[config.mk]
export PLATFORM = asap7
export DESIGN_NAME = fault_latch_sequencer
export DESIGN_NICKNAME = d
export VERILOG_FILES = /design/src/rtl/fault_latch_sequencer.sv
export SDC_FILE = /design/constraint.sdc
export NUM_CORES = 1
export LEC_CHECK = 0
export BUFFER_PORTS_ARGS = -buffer_cell BUFx2_ASAP7_75t_R
export CAP_MARGIN = 0
export CORE_MARGIN = 2
export CORE_UTILIZATION = 35
export CORNER = BC
export DETAILED_ROUTE_END_ITERATION = 10
export PLACE_DENSITY = 0.59
export SLEW_MARGIN = 25
export SYNTH_ARGS = -nofsm -noshare
export SYNTH_HDL_FRONTEND = slang
export SYNTH_SLANG_ARGS = --single-unit
[constraint.sdc]
# times in ps, capacitances in fF
create_clock -name clk -period 266 [get_ports clk]
set_input_delay 13.3 -clock clk [delete_from_list [all_inputs] [get_ports clk]]
set_output_delay 13.3 -clock clk [all_outputs]
set_load 0.5 [all_outputs]
[src/rtl/fault_latch_sequencer.sv]
// Fault-latch controller: sync/debounce of raw faults, sticky latches,
// first-fault capture, lamp-test window and clear handshake.
module fault_latch_sequencer #(
   parameter int N_FAULTS         = 8,
   parameter int DEBOUNCE_CYCLES  = 16,
   parameter int LAMP_TEST_CYCLES = 1000
) (
   input  logic                        clk,
   input  logic                        reset,
   input  logic [N_FAULTS-1:0]         fault_in,
   input  logic                        clear_req,
   input  logic                        lamp_test_req,
   output logic [N_FAULTS-1:0]         fault_latched,
   output logic                        fault_out,
   output logic [$clog2(N_FAULTS)-1:0] first_fault_idx,
   output logic                        first_fault_valid,
   output logic                        la_test,
   output logic                        clear_ack,
   output logic                        clear_nack,
   output logic                        busy
);

   localparam int IW  = $clog2(N_FAULTS);
   localparam int CW  = $clog2(DEBOUNCE_CYCLES + 1);
   localparam int LCW = $clog2(LAMP_TEST_CYCLES + 1);

   typedef enum logic [1:0] {RUN, LAMP_TEST, CLEAR} state_e;

   state_e                state_q, state_d;
   logic [N_FAULTS-1:0]   s1_q, s2_q;
   logic [CW-1:0]         cnt_q [N_FAULTS];
   logic [CW-1:0]         cnt_d [N_FAULTS];
   logic [N_FAULTS-1:0]   lat_q, lat_d;
   logic [IW-1:0]         idx_q, idx_d;
   logic                  val_q, val_d;
   logic                  la_q, la_d;
   logic                  ack_q, ack_d;
   logic                  nack_q, nack_d;
   logic                  clr_prev_q, lt_prev_q;
   logic [LCW-1:0]        lcnt_q, lcnt_d;

   logic [N_FAULTS-1:0]   qual, newb, base_lat;
   logic [IW-1:0]         lo_idx, base_idx;
   logic                  base_val, idle, clearing;
   logic                  clr_rise, lt_rise;

   assign clr_rise = clear_req & ~clr_prev_q;
   assign lt_rise  = lamp_test_req & ~lt_prev_q;

   always_comb begin
      idle = (s2_q == '0);
      for (int i = 0; i < N_FAULTS; i++) begin
         qual[i]  = (cnt_q[i] == CW'(DEBOUNCE_CYCLES));
         cnt_d[i] = '0;
         if (s2_q[i])
            cnt_d[i] = qual[i] ? cnt_q[i] : cnt_q[i] + CW'(1);
         if (cnt_q[i] != '0)
            idle = 1'b0;
      end
   end

   always_comb begin
      state_d  = state_q;
      la_d     = la_q;
      lcnt_d   = lcnt_q;
      ack_d    = 1'b0;
      nack_d   = 1'b0;
      clearing = 1'b0;
      unique case (state_q)
         RUN: begin
            if (lt_rise) begin
               state_d = LAMP_TEST;
               la_d    = 1'b1;
               lcnt_d  = LCW'(1);
               nack_d  = clr_rise;
            end else if (clr_rise) begin
               if (idle) state_d = CLEAR;
               else      nack_d  = 1'b1;
            end
         end
         LAMP_TEST: begin
            nack_d = clr_rise;
            if (lcnt_q == LCW'(LAMP_TEST_CYCLES)) begin
               state_d = RUN;
               la_d    = 1'b0;
            end else begin
               lcnt_d = lcnt_q + LCW'(1);
            end
         end
         CLEAR: begin
            clearing = 1'b1;
            ack_d    = 1'b1;
            state_d  = RUN;
         end
         default: state_d = RUN;
      endcase
   end

   // A qualification on the clear edge survives: set wins over clear.
   always_comb begin
      base_lat = clearing ? '0 : lat_q;
      base_val = clearing ? 1'b0 : val_q;
      base_idx = clearing ? '0 : idx_q;
      lat_d    = base_lat | qual;
      newb     = qual & ~base_lat;
      lo_idx   = '0;
      for (int i = N_FAULTS - 1; i >= 0; i--)
         if (newb[i]) lo_idx = IW'(i);
      idx_d = base_idx;
      val_d = base_val;
      if (!base_val && (newb != '0)) begin
         idx_d = lo_idx;
         val_d = 1'b1;
      end
   end

   always_ff @(posedge clk or negedge reset) begin
      if (!reset) begin
         state_q    <= RUN;
         s1_q       <= '0;
         s2_q       <= '0;
         lat_q      <= '0;
         idx_q      <= '0;
         val_q      <= 1'b0;
         la_q       <= 1'b0;
         ack_q      <= 1'b0;
         nack_q     <= 1'b0;
         clr_prev_q <= 1'b0;
         lt_prev_q  <= 1'b0;
         lcnt_q     <= '0;
         for (int i = 0; i < N_FAULTS; i++) cnt_q[i] <= '0;
      end else begin
         state_q    <= state_d;
         s1_q       <= fault_in;
         s2_q       <= s1_q;
         lat_q      <= lat_d;
         idx_q      <= idx_d;
         val_q      <= val_d;
         la_q       <= la_d;
         ack_q      <= ack_d;
         nack_q     <= nack_d;
         clr_prev_q <= clear_req;
         lt_prev_q  <= lamp_test_req;
         lcnt_q     <= lcnt_d;
         for (int i = 0; i < N_FAULTS; i++) cnt_q[i] <= cnt_d[i];
      end
   end

   assign fault_latched     = lat_q;
   assign fault_out         = |lat_q;
   assign first_fault_idx   = idx_q;
   assign first_fault_valid = val_q;
   assign la_test           = la_q;
   assign clear_ack         = ack_q;
   assign clear_nack        = nack_q;
   assign busy              = (state_q != RUN);

endmodule

### Yosys cells after proc, flatten, opt, wreduce, memory -nomap -nowiden

Cells that the tools add are included.

| operators by class | value |
|---|---|
| add/sub/neg operators | 9 |
| equal/unequal tests | 24 |
| multiplexer cells | 53 |
| bitwise logic cells | 7 |
| reduce and logical (&&, ||, !) cells | 20 |

Operators with widths:

| kind | count |
|---|---|
| 2-to-1 mux 5 bit | 16 |
| adder 5 x 1 -> 5 bit (second input constant) | 8 |
| equality test 5 bit (second input constant) | 8 |
| nonzero test 5 bit | 8 |
| 2-to-1 mux 3 bit | 10 |
| inequality test 2 bit (second input constant) | 11 |
| 2-to-1 mux 10 bit | 2 |
| one-hot mux 10 bit (2 select lines) | 1 |
| 2-to-1 mux 1 bit | 16 |
| adder 10 x 1 -> 10 bit (second input constant) | 1 |
| equality test 10 bit (second input constant) | 1 |
| AND reduction 3 bit | 3 |
| AND 8 bit | 1 |
| logical NOT 8 bit | 1 |
| 2-to-1 mux 2 bit | 4 |
| 2-to-1 mux 8 bit | 1 |
| inverter 8 bit | 1 |
| OR 8 bit | 1 |
| nonzero test 8 bit | 1 |
| OR reduction 8 bit | 1 |
| inequality test 3 bit (second input constant) | 2 |
| nonzero test 2 bit | 3 |
| one-hot mux 1 bit (2 select lines) | 2 |
| one-hot mux 2 bit (2 select lines) | 1 |
| other kinds (7) | 9 |

| word-level totals | value |
|---|---|
| bits in registers | 85 |
| output and inout port bits | 17 |
| logic and storage cells | 133 |

### Depth between registers and ports, before layout

| logic depth | value |
|---|---|
| depth after elaboration | 14 |
| mapped depth | 8 |

### Worst setup path before layout

OpenSTA, ideal clock, no wires.

| timing path | value |
|---|---|
| kind | reg2reg |
| start point | reg state_q[1] |
| end point | reg idx_q[0] (netlist: first_fault_idx[0]) |
| arrival time | 213.7 ps |
| data required time | 260.3 ps |
| setup slack | 46.6 ps |
| cell stages (with the launch flop) | 9 |
| period minus slack after synthesis | 219.4 ps |
| cells stage by stage | DFFASRHQNx1 > INVx4 > NAND2x2 > INVx4 > BUFx12f > AO221x1 > OR4x1 > OA211x2 > AO32x1 |

| between the ends | value |
|---|---|
| longest elaborated chain between the ends | 14 |
| elaborated cells between the ends (all ways) | 19 |
| those cells by class | 1 x eq/ne; 12 x mux; 2 x bitwise; 4 x reduce/logical |

Ends and longest elaborated chain:

| item | RTL line | source |
|---|---|---|
| from (decl) | 29 | `state_e state_q, state_d;` |
| from (signal assigned) | 133 | `state_q <= state_d;` |
| equality test 2 bit (*) | - |  |
| 2-to-1 mux 1 bit (*) | - |  |
| via ack_d | 37 | `logic ack_q, ack_d;` |
| 2-to-1 mux 8 bit | 101 | `base_lat = clearing ? '0 : lat_q;` |
| inverter 8 bit | 105 | `newb = qual & ~base_lat;` |
| AND 8 bit | 105 |  |
| 2-to-1 mux 3 bit (8 in series) | 108 | `if (newb[i]) lo_idx = IW'(i);` |
| 2-to-1 mux 3 bit | 111 | `if (!base_val && (newb != '0)) begin` |
| to (signal assigned) | 137 | `idx_q <= idx_d;` |
| to (decl) | 34 | `logic [IW-1:0] idx_q, idx_d;` |

Mark *: on every way through the listed nets, which the timed path passes. The rest lies on a longest branch.
A chain may end at the register's enable or synchronous reset.

### Worst setup path after layout

| timing path | value |
|---|---|
| start point | reg state_q[0] |
| end point | reg idx_q[0] (netlist: first_fault_idx[0]) |

| between the ends | value |
|---|---|
| longest elaborated chain between the ends | 14 |
| elaborated cells between the ends (all ways) | 19 |
| those cells by class | 1 x eq/ne; 12 x mux; 2 x bitwise; 4 x reduce/logical |

Ends and longest elaborated chain:

| item | RTL line | source |
|---|---|---|
| equality test 2 bit (*) | 69 | `unique case (state_q)` |
| 2-to-1 mux 1 bit (*) | 69 |  |
| 2-to-1 mux 8 bit | 101 |  |
| inverter 8 bit | 105 |  |
| AND 8 bit | 105 |  |
| 2-to-1 mux 3 bit (8 in series) | 108 |  |
| 2-to-1 mux 3 bit | 111 |  |

Every way passes the cells marked *; elsewhere a longest branch is shown, timed or not.

==> flow_metrics.py <==
metrics = {
    "power_and_ir_drop": {
        "p_leak_nw": 33.3,
        "power_uw": 887,
        "peakVddDrop_v": 0.00356,
        "power_density_nw_per_um2": 12700,
    },
    "synthesis": {
        "synthCells": 357,
        "synth_top_area_frac": 0.565,
        "syn_area_um2": 57.1,
        "synth_area_leaders": "DFFASRHQNx1 (56%), AND3x1 (4.4%), AND2x2 (4.3%), INVx1 (4.2%), OAI21x1 (3.3%)",
        "synth_top_cell_by_area": "DFFASRHQNx1",
        "synth_cell_type_count": 31,
        "synth_warnings": 1,
        "synth-seq-area-share": 0.565,
        "ys.flop_type": "DFFASRHQNx1",
        "ys_ff_latch": 85,
        "async_flop_share": 1.00,
        "syn-mean-instance-area_um2": 0.160,
    },
    "setup_path": {
        "required_ps": 310,
        "crit_fanout": 12,
        "crit_type": "flop to flop",
        "worstPathArrival_ps": 275,
        "startpoint_type": "flop",
        "endpoint_kind": "flop",
    },
    "die": {
        "start_util": 0.362,
        "dieWidth_um": 16.8,
        "core_um2": 158,
        "die-area_um2": 281,
        "die_y_um": 16.8,
        "num_rows": 46,
        "io_pins": 29,
    },
    "drt": {
        "via_count": 3731,
        "drc": 0,
        "ant_nets": 0,
        "drt-m2-wl_um": 438,
        "drtPass1Iterations": 4,
        "wl_m4_um": 67,
        "drt-total-wl_mm": 1.08,
        "wl_m3_um": 543,
        "viasPerCell": 6.06,
        "drt_iter0_markers": 117,
        "wire_per_inst_um": 1.76,
    },
    "placement": {
        "dpl_worst_slack_ps": 42.7,
        "dp.cells": 560,
        "gp_congestion": 0.540,
        "port_buffers": 28,
        "place_hpwl_um": 781,
    },
    "sta": {
        "setup_viol": 0,
        "fmax_ghz": 4.32,
        "final.setup.tns_ps": 0,
        "min_period_ps": 232,
        "setup_slack_ps": 34.3,
        "holdWs_ps": 3.78,
        "rsz0062_at_grt": "false",
        "tightest_slew_ps": 151,
        "min_period_over_period": 0.871,
        "finClkSkew_ps": 3.54,
        "hold_viol_final": 0,
        "relSlewSlack": 0.530,
        "drv_slew": 0,
    },
    "clock_network": {
        "cts_tree": "built",
        "cts_hold_buf": 41,
        "clk_latency_ps": 49,
        "h-tree-depth": 3,
        "cts-buffers-inserted": 9,
        "clk_pin_slew_ps": 21,
        "cts-root-buf": "BUFx4",
        "post-cts-setup-buffer-count": 0,
        "cts_buffer_depth": 2,
        "ctsResizeCount": 0,
        "cts_sinks": 85,
    },
    "run_status": {
        "status": "finished clean",
    },
    "final_layout": {
        "drive_gt1_frac": 0.300,
        "diodes": 0,
        "finalNetCount": 532,
        "synthToLayoutAreaGrowth_pct": 22.6,
        "instances_no_fill": 616,
        "fill_cells": 800,
    },
    "grt": {
        "grt_pass1_vias": 3464,
        "grt_pass1_wl_mm": 1.74,
        "grt-ovfl-total": 0,
        "grt_use_total": 0.0483,
        "grt_max_degree": 42,
    },
    "run": {
        "drv_cap": 0,
    },
    "hold_path": {
        "hold_class": "input port to asynchronous set/reset pin",
    },
}
cell type report:
type,count,area [um^2],share of cell area
multi-input cells,210,21.7,0.310
flip-flops and latches,85,32.2,0.461
clock buffers,12,1.50,0.0215
tie cells,85,3.72,0.0532
repair buffers,72,5.35,0.0765
clock inverters,3,0.219,0.00313
well taps,92,2.68,0.0384
inverters,57,2.58,0.0369
worst max-delay path, cell delays in order, from the launching register on:
cell and delay, ps:
DFFASRHQNx1 70, NAND2x2 21, INVx4 14, AO221x1 31, OR4x1 35, OA211x2 29
AO32x1 23
cell usage in the layout, fill, tap and decap left out, drive strengths merged, types with 13 or more instances in the layout:
cell type and instances:
NAND2 22, BUF 84, AND3 29, INV 60
TIEHI 85, AND4 13, DFFASRHQN 85, AO21 15
AND2 28, NOR2 13, OR3 13, OAI21 16
final timing paths:
check                                                  to  slack (ps)                    from  depth (start not counted)
setup / recovery           first_fault_idx[0]$_DFFE_PN0P_          34  state_q[0]$_DFFE_PN0P_                          6
hold / removal                       cnt_q[0]$_DFFE_PN0P_           4                   reset                          2
setup reg to reg           first_fault_idx[0]$_DFFE_PN0P_          34  state_q[0]$_DFFE_PN0P_                          6
hold reg to reg                         s2_q[3]$_DFF_PN0_          30       s1_q[3]$_DFF_PN0_                          1
max in group asynchronous           cnt_q[24]$_DFFE_PN0P_         189                   reset                          3
min in group clk                        s1_q[0]$_DFF_PN0_           9             fault_in[0]                          5
cell usage after synthesis, types with 2 or more instances:
cell          n
DFFASRHQNx1  85
INVx1        55
AND3x1       29
AND2x2       28
NAND2x1      21
OAI21x1      16
AO21x1       15
AND4x1       13
NOR2x1       13
OR3x1        13
XNOR2x2      11
OR2x2        10
XOR2x2        8
AND5x1        6
OA211x2       6
AO221x1       4
OA21x2        4
AO22x1        3
AO32x1        2
BUFx2         2
INVx4         2
OR4x1         2
routing by layer:
layer	vias to the layer above	GRT usage	part of all wire
M7	-	0	0
M6	0	0	0
M5	0	0.0175	0.030
M4	26	0.0150	0.062
M3	141	0.0971	0.50
M2	2140	0.105	0.40
M1	1424	-	-
state kept, by name, summed over array words and instances, names as in the netlist, 2 cells and up:
register	count
first_fault_idx	3
cnt_q	40
s2_q	8
state_q	2
s1_q	8
fault_latched	8
lcnt_q	10
power breakdown:
| group | internal (mW) | leakage, nW | total, mW | switching, mW |
|---|---|---|---|---|
| Sequential | 0.367 | 9.16 | 0.411 | 0.0436 |
| Clock | 0.146 | 1.36 | 0.309 | 0.164 |
| Combinational | 0.0838 | 22.8 | 0.167 | 0.0830 |
per-stage QoR:
step                utilization  cell area (um^2)
floorplan                     -              60.7
global placement          0.414              65.2
detailed placement        0.414              65.2
CTS                       0.444              69.9
global route              0.444              69.9
finish                    0.444              69.9
cells by family after synthesis:
| logic type | share of synthesized area |
|---|---|
| and+or+nand+nor | 0.219 |
| buffers and inverters | 0.0549 |
| xor gates and xnor gates | 0.0534 |
| DFF | 0.565 |
| AOI/OAI and AO/OA | 0.108 |
| other | 0.000767 |
Power figures use the tool's default switching activity.
